## src/rtl/icache_refill_ctrl_module.sv

```systemverilog
// rtl/icache_refill_ctrl_module.sv - instruction-fetch miss sequencer between ITLB, MMU walker, ICACHE and memory
module icache_refill_ctrl_module #(
  parameter int VADDR_WIDTH = 32,
  parameter int PADDR_WIDTH = 34,
  parameter int CNT_WIDTH   = 16
) (
  input  logic                   clk,
  input  logic                   rst,
  input  logic                   i_flush,
  input  logic                   i_req_vld,
  input  logic [VADDR_WIDTH-1:0] i_req_vaddr,
  input  logic                   i_itlb_hit,
  input  logic [21:0]            i_itlb_ppn,
  input  logic                   i_icache_hit,
  output logic                   o_itlb_mmu_vld,
  output logic [VADDR_WIDTH-1:0] o_itlb_mmu_vaddr,
  input  logic                   i_mmu_itlb_vld,
  input  logic [PADDR_WIDTH-1:0] i_mmu_itlb_paddr,
  input  logic [2:0]             i_mmu_itlb_excp,
  output logic                   o_itlb_wren,
  output logic                   o_icache_mem_vld,
  output logic [PADDR_WIDTH-1:0] o_icache_mem_paddr,
  input  logic                   i_mem_icache_vld,
  output logic                   o_icache_wren,
  output logic                   o_stall,
  output logic                   o_excp_vld,
  output logic [2:0]             o_excp_code,
  output logic [CNT_WIDTH-1:0]   o_itlb_miss_cnt,
  output logic [CNT_WIDTH-1:0]   o_icache_miss_cnt
);

  typedef enum logic [2:0] {
    IDLE      = 3'd0,
    TLB_WAIT  = 3'd1,
    RECHK     = 3'd2,
    MEM_WAIT  = 3'd3,
    FILL      = 3'd4,
    DRAIN_TLB = 3'd5,
    DRAIN_MEM = 3'd6
  } state_t;

  state_t                 state_q, state_d;
  logic                   mmu_vld_q, mmu_vld_d;
  logic [VADDR_WIDTH-1:0] mmu_vaddr_q, mmu_vaddr_d;
  logic                   itlb_wren_q, itlb_wren_d;
  logic                   mem_vld_q, mem_vld_d;
  logic [PADDR_WIDTH-1:0] mem_paddr_q, mem_paddr_d;
  logic                   icache_wren_q, icache_wren_d;
  logic                   excp_vld_q, excp_vld_d;
  logic [2:0]             excp_code_q, excp_code_d;
  logic [CNT_WIDTH-1:0]   itlb_cnt_q, itlb_cnt_d;
  logic [CNT_WIDTH-1:0]   icache_cnt_q, icache_cnt_d;

  // Page offset bits of the walk result are replaced by the fetch vaddr offset
  logic unused_paddr_lsb;
  assign unused_paddr_lsb = ^i_mmu_itlb_paddr[11:0];

  function automatic logic [CNT_WIDTH-1:0] sat_inc(input logic [CNT_WIDTH-1:0] c);
    return (&c) ? c : c + CNT_WIDTH'(1);
  endfunction

  // Next-state and registered-output computation; pulses default low every cycle
  always_comb begin
    state_d       = state_q;
    mmu_vld_d     = 1'b0;
    mmu_vaddr_d   = mmu_vaddr_q;
    itlb_wren_d   = 1'b0;
    mem_vld_d     = 1'b0;
    mem_paddr_d   = mem_paddr_q;
    icache_wren_d = 1'b0;
    excp_vld_d    = 1'b0;
    excp_code_d   = 3'd0;
    itlb_cnt_d    = itlb_cnt_q;
    icache_cnt_d  = icache_cnt_q;
    case (state_q)
      IDLE: begin
        if (i_req_vld && !i_flush) begin
          if (!i_itlb_hit) begin
            mmu_vaddr_d = i_req_vaddr;
            mmu_vld_d   = 1'b1;
            itlb_cnt_d  = sat_inc(itlb_cnt_q);
            state_d     = TLB_WAIT;
          end else if (!i_icache_hit) begin
            mem_paddr_d  = PADDR_WIDTH'({i_itlb_ppn, i_req_vaddr[11:6], 6'b0});
            mem_vld_d    = 1'b1;
            icache_cnt_d = sat_inc(icache_cnt_q);
            state_d      = MEM_WAIT;
          end
        end
      end
      TLB_WAIT: begin
        if (i_mmu_itlb_vld) begin
          if (i_flush) begin
            // Response coinciding with a flush is drained: fill the ITLB, report nothing
            itlb_wren_d = (i_mmu_itlb_excp == 3'd0);
            state_d     = IDLE;
          end else if (i_mmu_itlb_excp != 3'd0) begin
            excp_vld_d  = 1'b1;
            excp_code_d = i_mmu_itlb_excp;
            state_d     = IDLE;
          end else begin
            itlb_wren_d = 1'b1;
            mem_paddr_d = PADDR_WIDTH'({i_mmu_itlb_paddr[PADDR_WIDTH-1:12], mmu_vaddr_q[11:6], 6'b0});
            state_d     = RECHK;
          end
        end else if (i_flush) begin
          state_d = DRAIN_TLB;
        end
      end
      RECHK: begin
        if (i_flush || i_icache_hit) begin
          state_d = IDLE;
        end else begin
          mem_vld_d    = 1'b1;
          icache_cnt_d = sat_inc(icache_cnt_q);
          state_d      = MEM_WAIT;
        end
      end
      MEM_WAIT: begin
        if (i_mem_icache_vld) begin
          icache_wren_d = 1'b1;
          state_d       = FILL;
        end else if (i_flush) begin
          state_d = DRAIN_MEM;
        end
      end
      FILL: state_d = IDLE;
      DRAIN_TLB: begin
        if (i_mmu_itlb_vld) begin
          itlb_wren_d = (i_mmu_itlb_excp == 3'd0);
          state_d     = IDLE;
        end
      end
      DRAIN_MEM: begin
        if (i_mem_icache_vld) begin
          icache_wren_d = 1'b1;
          state_d       = FILL;
        end
      end
      default: state_d = IDLE;
    endcase
  end

  // State and output registers; reset clears everything and drops late responses
  always_ff @(posedge clk) begin
    if (rst) begin
      state_q       <= IDLE;
      mmu_vld_q     <= 1'b0;
      mmu_vaddr_q   <= '0;
      itlb_wren_q   <= 1'b0;
      mem_vld_q     <= 1'b0;
      mem_paddr_q   <= '0;
      icache_wren_q <= 1'b0;
      excp_vld_q    <= 1'b0;
      excp_code_q   <= 3'd0;
      itlb_cnt_q    <= '0;
      icache_cnt_q  <= '0;
    end else begin
      state_q       <= state_d;
      mmu_vld_q     <= mmu_vld_d;
      mmu_vaddr_q   <= mmu_vaddr_d;
      itlb_wren_q   <= itlb_wren_d;
      mem_vld_q     <= mem_vld_d;
      mem_paddr_q   <= mem_paddr_d;
      icache_wren_q <= icache_wren_d;
      excp_vld_q    <= excp_vld_d;
      excp_code_q   <= excp_code_d;
      itlb_cnt_q    <= itlb_cnt_d;
      icache_cnt_q  <= icache_cnt_d;
    end
  end

  // Stall is combinational so the IFU holds in the same cycle a miss is seen
  always_comb begin
    o_stall = (state_q == DRAIN_TLB) || (state_q == DRAIN_MEM) ||
              (i_req_vld && ((state_q != IDLE) || !i_itlb_hit || !i_icache_hit));
  end

  assign o_itlb_mmu_vld     = mmu_vld_q;
  assign o_itlb_mmu_vaddr   = mmu_vaddr_q;
  assign o_itlb_wren        = itlb_wren_q;
  assign o_icache_mem_vld   = mem_vld_q;
  assign o_icache_mem_paddr = mem_paddr_q;
  assign o_icache_wren      = icache_wren_q;
  assign o_excp_vld         = excp_vld_q;
  assign o_excp_code        = excp_code_q;
  assign o_itlb_miss_cnt    = itlb_cnt_q;
  assign o_icache_miss_cnt  = icache_cnt_q;

endmodule

```

## config.mk

```make
export PLATFORM = ihp-sg13g2
export DESIGN_NAME = icache_refill_ctrl_module
export DESIGN_NICKNAME = d
export VERILOG_FILES = /design/src/rtl/icache_refill_ctrl_module.sv
export SDC_FILE = /design/constraint.sdc
export NUM_CORES = 1
export LEC_CHECK = 0
export BUFFER_PORTS_ARGS = -buffer_cell sg13g2_buf_1
export CAP_MARGIN = 30
export CORE_MARGIN = 20
export CORE_UTILIZATION = 55
export DETAILED_ROUTE_END_ITERATION = 16
export HOLD_SLACK_MARGIN = 0.06
export PLACE_DENSITY = 0.88
export SYNTH_ARGS = -nofsm -noshare
export SYNTH_HDL_FRONTEND = slang
export SYNTH_SLANG_ARGS = --single-unit
```

## constraint.sdc

```tcl
create_clock -name clk -period 3 [get_ports clk]
set_clock_uncertainty 0.15 [all_clocks]
set_input_delay 0.6 -clock clk [delete_from_list [all_inputs] [get_ports clk]]
set_output_delay 0.6 -clock clk [all_outputs]
set_load 0.01 [all_outputs]
```

==> Yosys cells after proc, flatten, opt, wreduce, memory -nomap -nowiden <==
Cells that the tools add are included.
{ "op_classes": {"n_addsub": 2, "n_mux": 39, "n_reduce_logical": 28, "n_eq_ne": 17, "bitwise": 8} }
{ "ops": {"columns": ["op", "count"], "rows": [
  ["$mux W34", 6],
  ["$mux W16", 5],
  ["$pmux W34 S2", 1],
  ["$add A16 B1 Y16 const B", 2],
  ["$pmux W16 S2", 1],
  ["$reduce_and A16 Y1", 2],
  ["$mux W3", 9],
  ["$ne A2 B2 Y1 const B", 9],
  ["$pmux W3 S6", 1],
  ["$mux W1", 11],
  ["$ne A3 B3 Y1 const B", 3],
  ["$not A1 Y1", 8],
  ["$reduce_and A7 Y1", 1],
  ["$eq A3 B2 Y1 const B", 2],
  ["$eq A3 B3 Y1 const B", 2],
  ["$logic_not A3 Y1", 2],
  ["$mux W2", 3],
  ["$reduce_and A6 Y1", 1],
  ["$reduce_bool A3 Y1", 2],
  ["$logic_or A1 B1 Y1", 5],
  ["$reduce_and A5 Y1", 1],
  ["$reduce_or A5 Y1", 1],
  ["$pmux W1 S2", 2],
  ["$reduce_and A4 Y1", 1],
  ["other kinds (8)", 13]
]} }
{ "totals": {"word_cells": 105, "reg_bits": 109, "in_bits": 99, "output_inout_bits": 107} }

==> Depth between registers and ports, before layout <==
Gate-level depths: netlist of run 1.
{ "logic_depth": {"depth_word": 6, "depth_mapped": 8, "depth_no_buf": 5} }

==> Worst setup path after synthesis of run 1 <==
No wires, ideal clock.
{ "synth_path": {"kind": "in2out", "from": "in i_itlb_hit", "to": "out o_stall", "stages": 4, "n_path_buf": 1, "arrival_ps": 936, "required_ps": 2250, "slack_ps": 1314, "cell_sequence": "buf_1 -> nand2_1 -> o21ai_1 -> a22oi_1"} }
{ "synth_between": {"elab_chain_len": 5} }
{ "synth_lines": {"columns": ["element", "line_no", "rtl"], "rows": [
  ["start, declared", "12", "input logic i_itlb_hit,"],
  ["$logic_not A1 Y1", "176", "(i_req_vld && ((state_q != IDLE) || !i_itlb_hit || !i_icache_hit));"],
  ["$logic_or A1 B1 Y1 (2 in series)", "176", null],
  ["$logic_and A1 B1 Y1", "176", null],
  ["$logic_or A1 B1 Y1", "175", "o_stall = (state_q == DRAIN_TLB) || (state_q == DRAIN_MEM) ||"],
  ["end, declared", "25", "output logic o_stall,"]
]} }
Every way passes these cells.

==> Final worst setup path of run 1 <==
{ "layout_path": {"from": "reg state_q[1]", "to": "reg mmu_vaddr_q[21] (netlist: o_itlb_mmu_vaddr[21])"} }
{ "layout_between": {"elab_chain_len": 2} }
{ "layout_lines": {"columns": ["element", "line_no", "rtl"], "rows": [
  ["start, declared", "42", "state_t state_q, state_d;"],
  ["start signal, assigned", "159", "state_q <= state_d;"],
  ["$logic_not A3 Y1", "75", "case (state_q)"],
  ["$reduce_and A3 Y1 (no line)", null, null],
  ["end signal, assigned", "161", "mmu_vaddr_q <= mmu_vaddr_d;"],
  ["end, declared", "44", "logic [VADDR_WIDTH-1:0] mmu_vaddr_q, mmu_vaddr_d;"]
]} }
Every way passes these cells.
A chain may end at the register's enable or synchronous reset.

==> impl_metrics.ini, run 1 <==
[logic_synthesis]
synth_cell_types = 33
syn_inst = 568
ys.flop_type = dfrbpq_1
ys_seq_area_share_pct = 53.1
ys_warn_count = 1
ys_seq_elements = 103
syn_area_per_cell_um2 = 16.7
netlist_area_um2 = 9510

[clock_network]
cts_hold_buffers = 0
path_clk_slew_ns = 0.04
cts_tree = done
clk_latency_ns = 0.33
clockBufferDepth = 2
numCtsBuffers = 17
clkSinkCount = 103
h-tree-depth = 4
cts_resized = 0
cts_setup_buffers = 0
cts-root-buf = buf_4

[place]
pre_cts_slack_ns = 0.699
place_congestion = 0.546
hpwl_um = 17700
port-buffer-count = 187

[sta]
rsz0062_at_grt = no
setup_viol = 0
drv_slew = 0
period_needed_ns = 2.03
fin_tns_setup_ns = 0
postLayoutSetupSlackWorst_ns = 0.970
fmax_ghz = 0.493
slew_headroom_pct = 75.8
worst_pin_slew_ns = 0.607
fanout_violations = 1
hold_viol = 0
finalCritPeriodShare_pct = 67.7

[detailed_routing]
wl_metal2_um = 11700
avgRoutedWirePerCell_um = 23.9
drc_errors = 0
final_antenna_net_count = 0
vias = 4737
totalWireLength_um = 21300
top_layer = Metal4
drt_pre_antenna_iters = 4
viasPerCell = 5.33
drt_iter0_markers = 276
wl_metal3_um = 9010
wl_metal4_um = 598

[layout]
seqCellArea_um2 = 5050
insertedDiodeCount = 0
postLayoutCoreUtil_pct = 71.0
layout-drive-gt1-share_pct = 3.04
multi_input_area_um2 = 3900
fillCellCount = 795
area_delta_synth_final_pct = 25.7
layout.nets = 981

[die]
die_y_um = 172
die_area_um2 = 29400
die_w_um = 172
row_count = 34
core_area_um2 = 16800
ios = 206
taps = 0
start_util_pct = 56.5

[power]
powerDensity_nw_per_um2 = 314
p_leak_uw = 0.359
power_uw = 3760
internal_power_uw = 2870
power.share.clock_pct = 19.7
power.switching_uw = 884
comb_power_share_pct = 21.8
power.share.sequential_pct = 58.5
vdd_drop_max_v = 0.00571
switching_share_pct = 23.5

[setup_path]
endpoint_kind = flop
crit_path_start = state_q[1]$_SDFFE_PP0P_
worstPathArrival_ns = 2.08
start_kind = flop
path_max_fanout = 8
crit_type = flop to flop
worstPathRequired_ns = 3.05
regToRegSetupSlack_ns = 0.97
rr_startpoint = state_q[1]$_SDFFE_PP0P_

[job]
maxCapViolations = 0

[run_status]
status = complete, but fails checks
violations = max-fanout violations

[global_route]
grt_start_max_net_pins = 17
grt_usage_pct = 9.77
grt_pass1_wl_um = 32500
antenna_found_initial = 0
grt-ovfl-total = 0
grt_pass1_vias = 4695

[hold_path]
hold_path_class = flop to flop
min-delay-start = o_itlb_mmu_vaddr[17]$_SDFFE_PP0P_
-- layout make-up --
cell class	instances	share of cell area [%]
Clock inverter	9	0.410
Timing Repair Buffer	232	14.1
Clock buffer	17	3.28
Tie cell	109	6.62
Sequential cell	103	42.2
Multi-Input combinational cell	403	32.7
Inverter	16	0.729
-- placed cells by master, fill, tap and decap left out, drive strengths merged --
master and instances:
a21o 3, a21oi 48, a221oi 1, a22oi 2, and2 8, and3 4
and4 1, buf 249, dfrbpq 103, inv 25, mux2 29, nand2 81
nand2b 5, nand3 8, nand4 7, nor2 97, nor2b 7, nor3 49
nor4 16, o21ai 11, or2 1, or3 5, or4 1, tiehi 103
tielo 6, xnor2 17, xor2 2
-- layer usage --
metal	global-route usage, %	vias to the layer above
Metal3	14.0	111
Metal5	0	-
Metal2	26.6	2127
Metal1	-	2499
Metal4	0	0
-- worst paths after layout --
path         cells after the start                                end
max                              7  o_itlb_mmu_vaddr[21]$_SDFFE_PP0P_
min reg2reg                      2  o_itlb_mmu_vaddr[17]$_SDFFE_PP0P_
max reg2reg                      7  o_itlb_mmu_vaddr[21]$_SDFFE_PP0P_
min                              2  o_itlb_mmu_vaddr[17]$_SDFFE_PP0P_
-- registers in the layout (all words and copies together) (netlist names) --
register and flops:
o_itlb_mmu_vaddr 32, o_itlb_miss_cnt 16, o_itlb_wren 1, o_itlb_mmu_vld 1, state_q 3, o_excp_vld 1
o_icache_wren 1, o_icache_mem_vld 1, o_excp_code 3, o_icache_miss_cnt 16, o_icache_mem_paddr 28
-- stage by stage --
stage          std cells  hold slack, ns  instance area [um2]
2_1_floorplan        675           0.153                10300
3_3_place_gp         863           0.134                11500
3_5_place_dp         863           0.140                11500
4_1_cts              889           0.151                12000
5_1_grt              889           0.164                12000
6_report             889           0.149                12000
-- power groups by stage --
| stage | Combinational [uW] | Clock [uW] | Sequential [uW] |
|---|---|---|---|
| after floorplan | 580 | 0 | 2230 |
| after global placement | 777 | 0 | 2210 |
| after detailed placement | 809 | 0 | 2220 |
| after CTS | 815 | 760 | 2200 |
| after global routing | 907 | 806 | 2210 |
| final | 819 | 739 | 2200 |
-- critical path: stages, from the launching register on --
cell      delay (ns)
dfrbpq_1        0.24
buf_1           0.16
or3_1           0.19
nor3_1          0.49
buf_1           0.27
buf_1           0.22
nand2_1         0.09
a21oi_1         0.08
-- cell usage after synthesis (all sizes together) (3+ instances only) --
cell type,count,area [um2]
a21o,3,38.1
a21oi,48,441
and2,8,72.6
and3,4,50.8
buf,44,459
dfrbpq,103,5050
inv,16,87.1
mux2,29,526
nand2,81,588
nand2b,5,45.4
nand3,8,72.6
nand4,7,76.2
nor2,97,704
nor2b,7,63.5
nor3,49,452
nor4,16,261
o21ai,11,99.8
or3,5,63.5
xnor2,17,247
-- logic make-up (layout without fill, tap and decap cells) --
group	count (synthesis)	in the layout	share of synthesized area, %
AND/OR/NAND/NOR	290	290	26.2
AO/OA/AOI/OAI	65	65	6.47
buffers and inverters	60	274	5.74
flip-flops	103	103	53.1
XOR/XNOR	19	19	2.90
multiplexers	29	29	5.53
other	2	109	0.153
Note: power is estimated with default switching activity, not from simulation.
==> run 2: changes to the inputs <==
--- a/config.mk
+++ b/config.mk
@@ -8,10 +8,10 @@
 export BUFFER_PORTS_ARGS = -buffer_cell sg13g2_buf_1
 export CAP_MARGIN = 30
 export CORE_MARGIN = 20
-export CORE_UTILIZATION = 55
+export CORE_UTILIZATION = 51
 export DETAILED_ROUTE_END_ITERATION = 16
 export HOLD_SLACK_MARGIN = 0.06
-export PLACE_DENSITY = 0.88
+export PLACE_DENSITY = 0.82
 export SYNTH_ARGS = -nofsm -noshare
 export SYNTH_HDL_FRONTEND = slang
 export SYNTH_SLANG_ARGS = --single-unit
==> constraint.sdc (replaced) <==
create_clock -name clk -period 1.9 [get_ports clk]
set_clock_uncertainty 0.15 [all_clocks]
set_input_delay 0.38 -clock clk [delete_from_list [all_inputs] [get_ports clk]]
set_output_delay 0.38 -clock clk [all_outputs]
set_load 0.01 [all_outputs]
==> run 2 against run 1 <==
The flow still finishes with violations (max-fanout violations). Cell count rose by 4.2%. Count of clock-buffer cells in the layout unchanged. Combinational power increased by 68%. Highest routed layer unchanged. Register-to-register slack got worse by 0.73 ns. Sequential power grew 57%. Hold slack got worse by 0.065 ns.
==> impl_metrics.ini, run 2 (same netlist as run 1, synthesis figures left out) <==
[detailed_routing]
final_antenna_net_count = 0
totalWireLength_um = 21400
drc_errors = 0
drt_iter0_markers = 230
vias = 4787
wl_metal4_um = 721
drt_pre_antenna_iters = 4
avgRoutedWirePerCell_um = 23.1
wl_metal3_um = 9200
viasPerCell = 5.17
wl_metal2_um = 11500

[sta]
worst_pin_slew_ns = 0.443
fin_tns_setup_ns = 0
drv_slew = 0
period_needed_ns = 1.79
setup_viol = 0
slew_headroom_pct = 82.3
hold_ws_ns = 0.0836
fanout_violations = 1
hold_viol = 0
postLayoutSetupSlackWorst_ns = 0.106
fmax_ghz = 0.557
rsz0062_at_grt = no
finalCritPeriodShare_pct = 94.4

[clock_network]
cts-root-buf = buf_4
cts_tree = done
clkSinkCount = 103
h-tree-depth = 4
clk_latency_ns = 0.33
numCtsBuffers = 17
path_clk_slew_ns = 0.04
cts_resized = 0
clockBufferDepth = 2

[job]
maxCapViolations = 0

[power]
p_leak_uw = 0.401
powerDensity_nw_per_um2 = 481
power_uw = 6020
vdd_drop_max_v = 0.00687

[die]
die_area_um2 = 31200
ios = 206
die_y_um = 177
start_util_pct = 52.7
taps = 0
core_area_um2 = 18000
row_count = 35
die_w_um = 177

[place]
hpwl_um = 17400
pre_cts_slack_ns = 0.108
place_congestion = 0.598
port-buffer-count = 187

[run_status]
violations = max-fanout violations
status = complete, but fails checks

[layout]
layout.nets = 1018
insertedDiodeCount = 0
final_cell_mix = buf_1, dfrbpq_1, tiehi
layout-drive-gt1-share_pct = 4.10
layout_commonest_cell = buf_1
area_delta_synth_final_pct = 31.6
largest_reg_flops = 32

[global_route]
grt-ovfl-total = 0
grt_start_max_net_pins = 17
grt_usage_pct = 9.31
grt_pass1_vias = 4932
grt_pass1_wl_um = 33400
antenna_found_initial = 0

[hold_path]
hold_path_class = input pin to flop
holdPathStages = 3

[setup_path]
worstPathArrival_ns = 1.84
worstPathRequired_ns = 1.94
reg2reg_depth = 7
cp_slowest_cell = dlygate4sd3_1
rr_startpoint = state_q[0]$_SDFFE_PP0P_
max_stage_delay_ns = 0.36
endpoint_kind = flop
regToRegSetupSlack_ns = 0.24
crit_type = input pin to flop
crit_path_start = i_mmu_itlb_excp[0]
crit_chain = dlygate4sd3_1 > buf_1 > nor3_1 > nand4_1 > a21oi_1 > buf_4 > buf_1 > nor2_1 > nor3_1
r2r_end = o_itlb_mmu_vaddr[2]$_SDFFE_PP0P_
endpoint = o_icache_mem_paddr[22]$_SDFFE_PP0P_
path_max_fanout = 8
start_kind = input pin
-- run 2: cell types whose count changed in the layout (fill, tap and decap cells not counted) --
cell           change
buf_2              +7
dlygate4sd3_1     +27
buf_4              +3
buf_1              -1
buf_8              +1
-- run 2: layout make-up --
class                           instances  area, um2
Fill cell                             889       5520
Sequential cell                       103       5050
Multi-Input combinational cell        403       3900
Timing Repair Buffer                  269       2250
Tie cell                              109        791
Clock buffer                           17        392
Inverter                               16       87.1
Clock inverter                          9       49.0
-- run 2: stage by stage --
stage               std cells  utilization, %  instance area [um2]
floorplan                 675               -                10300
global placement          873            64.5                11600
detailed placement        873            64.5                11600
CTS                       923            69.1                12500
global route              926            69.4                12500
finish                    926            69.4                12500
-- run 2: per-layer routing --
metal / track usage [%] / up-vias / part of all wire (%)
Metal2: 24.6 / 2101 / 54
Metal1: - / 2576 / -
Metal5: 0 / - / 0
Metal4: 0.191 / 0 / 3.4
Metal3: 13.8 / 110 / 43
-- run 2: worst max-delay path, delay by kind of cell --
kind	cells	cell delay [ns]
simple gates	4	0.60
buf+inv	4	0.75
compound gates	1	0.12
-- run 2: worst min-delay path by stage --
| stage | from | endpoint |
|---|---|---|
| floorplan | o_itlb_mmu_vaddr[0]$_SDFFE_PP0P_ | o_itlb_mmu_vaddr[0]$_SDFFE_PP0P_ |
| global placement | o_itlb_mmu_vaddr[0]$_SDFFE_PP0P_ | o_itlb_mmu_vaddr[0]$_SDFFE_PP0P_ |
| detailed placement | o_itlb_mmu_vaddr[15]$_SDFFE_PP0P_ | o_itlb_mmu_vaddr[15]$_SDFFE_PP0P_ |
| CTS | i_req_vaddr[28] | o_itlb_mmu_vaddr[28]$_SDFFE_PP0P_ |
| global route | i_req_vaddr[11] | o_itlb_mmu_vaddr[11]$_SDFFE_PP0P_ |
| finish | i_req_vaddr[27] | o_itlb_mmu_vaddr[27]$_SDFFE_PP0P_ |
-- run 2: power breakdown --
| part | switching, uW | total [uW] | internal, uW |
|---|---|---|---|
| combinational | 759 | 1380 | 620 |
| sequential | 112 | 3460 | 3350 |
| clock | 529 | 1180 | 649 |
| total | 1400 | 6020 | 4620 |
-- run 2: what timing repair did --
item / CTS / global route
hold endpoints to repair: 24 / 3
hold buffers: 24 / 3
setup buffers: 0 / 0
setup endpoints to repair: 0 / 0
==> run 3: changes to the inputs <==
--- a/config.mk
+++ b/config.mk
@@ -8,10 +8,10 @@
 export BUFFER_PORTS_ARGS = -buffer_cell sg13g2_buf_1
 export CAP_MARGIN = 30
 export CORE_MARGIN = 20
-export CORE_UTILIZATION = 51
+export CORE_UTILIZATION = 46
 export DETAILED_ROUTE_END_ITERATION = 16
 export HOLD_SLACK_MARGIN = 0.06
-export PLACE_DENSITY = 0.82
+export PLACE_DENSITY = 0.78
 export SYNTH_ARGS = -nofsm -noshare
 export SYNTH_HDL_FRONTEND = slang
 export SYNTH_SLANG_ARGS = --single-unit
==> constraint.sdc (replaced) <==
create_clock -name clk -period 1.4 [get_ports clk]
set_clock_uncertainty 0.15 [all_clocks]
set_input_delay 0.28 -clock clk [delete_from_list [all_inputs] [get_ports clk]]
set_output_delay 0.28 -clock clk [all_outputs]
set_load 0.01 [all_outputs]
==> run 3 against run 2 <==
The flow finishes with violations (max-fanout violations, negative setup slack). Clock power is 120% higher. Die area increased by 8.4%. Largest power group unchanged. Critical endpoint is now o_icache_miss_cnt[7]$_SDFFE_PP0P_. Total power up 61%.
==> impl_metrics.ini, run 3 (same netlist as run 1, synthesis figures left out) <==
[clock_network]
cts-root-buf = buf_8
cts_tree = done
clk_latency_ns = 0.30
clockBufferDepth = 2
clkSinkCount = 103
path_clk_slew_ns = 0.03
h-tree-depth = 4
numCtsBuffers = 17

[layout]
layout.nets = 1086
insertedDiodeCount = 0
layout-drive-gt1-share_pct = 10.1
largest_reg_flops = 32
layout_commonest_cell = buf_1
final_cell_mix = buf_1, tiehi, dfrbpq_1
area_delta_synth_final_pct = 46.5
seqCellArea_um2 = 5050
multi_input_area_um2 = 4040
fillCellCount = 956

[detailed_routing]
wl_metal4_um = 550
drt_pre_antenna_iters = 4
drc_errors = 0
viasPerCell = 4.97
top_layer = Metal4
wl_metal2_um = 12400
wl_metal3_um = 9370
totalWireLength_um = 22300
avgRoutedWirePerCell_um = 22.5
drt_iter0_markers = 261
final_antenna_net_count = 0
vias = 4936

[hold_path]
hold_path_class = input pin to flop

[die]
ios = 206
start_util_pct = 47.4
die_w_um = 184
die_y_um = 184
die_area_um2 = 33800
row_count = 37
taps = 0
core_area_um2 = 20100

[global_route]
grt_pass1_vias = 4997
antenna_found_initial = 0
grt_pass1_wl_um = 33700
grt-ovfl-total = 0
grt_start_max_net_pins = 17
grt_usage_pct = 8.78

[sta]
worst_pin_slew_ns = 0.245
period_needed_ns = 1.40
slew_headroom_pct = 90.2
fin_tns_setup_ns = -0.000138
hold_viol = 0
postLayoutSetupSlackWorst_ns = -0.000138
fanout_violations = 1
rsz0062_at_grt = yes
finalCritPeriodShare_pct = 100
fmax_ghz = 0.714
setup_viol = 1
drv_slew = 0

[setup_path]
crit_chain = buf_8 > nor4_2 > nand4_1 > buf_4 > buf_2 > or3_1 > xor2_1 > nor2_1
start_kind = flop
crit_type = flop to flop
max_stage_delay_ns = 0.20
endpoint_kind = flop
worstPathRequired_ns = 1.42
cp_slowest_cell = dfrbpq_2
critical_path.top_delay_family = simple AND/OR/NAND/NOR gates
path_max_fanout = 7
worstPathArrival_ns = 1.42
path_buf_inv = 3

[run_status]
violations = max-fanout violations, negative setup slack
status = complete, but fails checks

[job]
maxCapViolations = 0

[power]
power_uw = 9660
p_leak_uw = 0.472
vdd_drop_max_v = 0.0159
powerDensity_nw_per_um2 = 694

[place]
hpwl_um = 17400
port-buffer-count = 187
place_congestion = 0.580
pre_cts_slack_ns = -0.148
==> run 3: changes by cell type in the layout (fill, tap and decap cells not counted), moves of 3 or more <==
| cell | before | now |
|---|---|---|
| nor3_1 | 48 | 37 |
| dlygate4sd3_1 | 27 | 36 |
| buf_16 | 0 | 17 |
| buf_4 | 4 | 13 |
| buf_1 | 231 | 253 |
| buf_2 | 7 | 21 |
| buf_8 | 17 | 14 |
| nor3_2 | 1 | 12 |
==> run 3: stage by stage <==
stage / std cells / util (%) / area, um2 / hold slack, ns
floorplan: 675 / - / 10300 / 0.153
global route: 994 / 69.4 / 13900 / 0.0861
detailed placement: 912 / 60.0 / 12000 / 0.139
global placement: 911 / 60.0 / 12000 / 0.134
CTS: 980 / 67.4 / 13500 / 0.104
finish: 994 / 69.4 / 13900 / 0.113
==> run 3: per-layer routing <==
layer,up-vias,track usage (%)
Metal5,-,0
Metal4,0,0
Metal3,78,13.1
Metal2,2138,23.2
Metal1,2720,-
==> run 3: layout make-up <==
cell class,count,area share [%]
Inverter,16,0.729
Multi-Input combinational cell,403,29.0
Clock inverter,9,0.352
Sequential cell,103,36.2
Clock buffer,17,5.38
Timing Repair Buffer,337,22.6
Tie cell,109,5.68
==> run 3: path summary, 6_finish.rpt <==
path              depth (start not counted)                              start                                 to  slack (ns)
setup / recovery                          8            state_q[0]$_SDFFE_PP0P_  o_icache_miss_cnt[7]$_SDFFE_PP0P_     -0.0001
hold / removal                            5                 i_mmu_itlb_excp[1]             o_itlb_wren$_SDFF_PP0_        0.11
setup reg to reg                          8            state_q[0]$_SDFFE_PP0P_  o_icache_miss_cnt[7]$_SDFFE_PP0P_     -0.0001
hold reg to reg                           2  o_itlb_mmu_vaddr[25]$_SDFFE_PP0P_  o_itlb_mmu_vaddr[25]$_SDFFE_PP0P_        0.14
==> run 3: worst min-delay path, stage by stage <==
cell	delay (ns)
buf_1	0.05
nor3_1	0.04
buf_1	0.07
inv_1	0.03
nor4_1	0.04
==> run 3: power breakdown <==
group          switching (uW)  internal [uW]  total, uW
sequential                135           4560       4690
clock                     862           1730       2590
combinational            1160           1220       2380
==> run 3: timing repair <==
action,CTS,global route
endpoints found under the hold margin,36,0
hold buffers,36,0
pin swaps,4,19
endpoints found under the setup margin,26,77
gates resized for setup,12,49
gates cloned,0,0
setup buffers,7,14
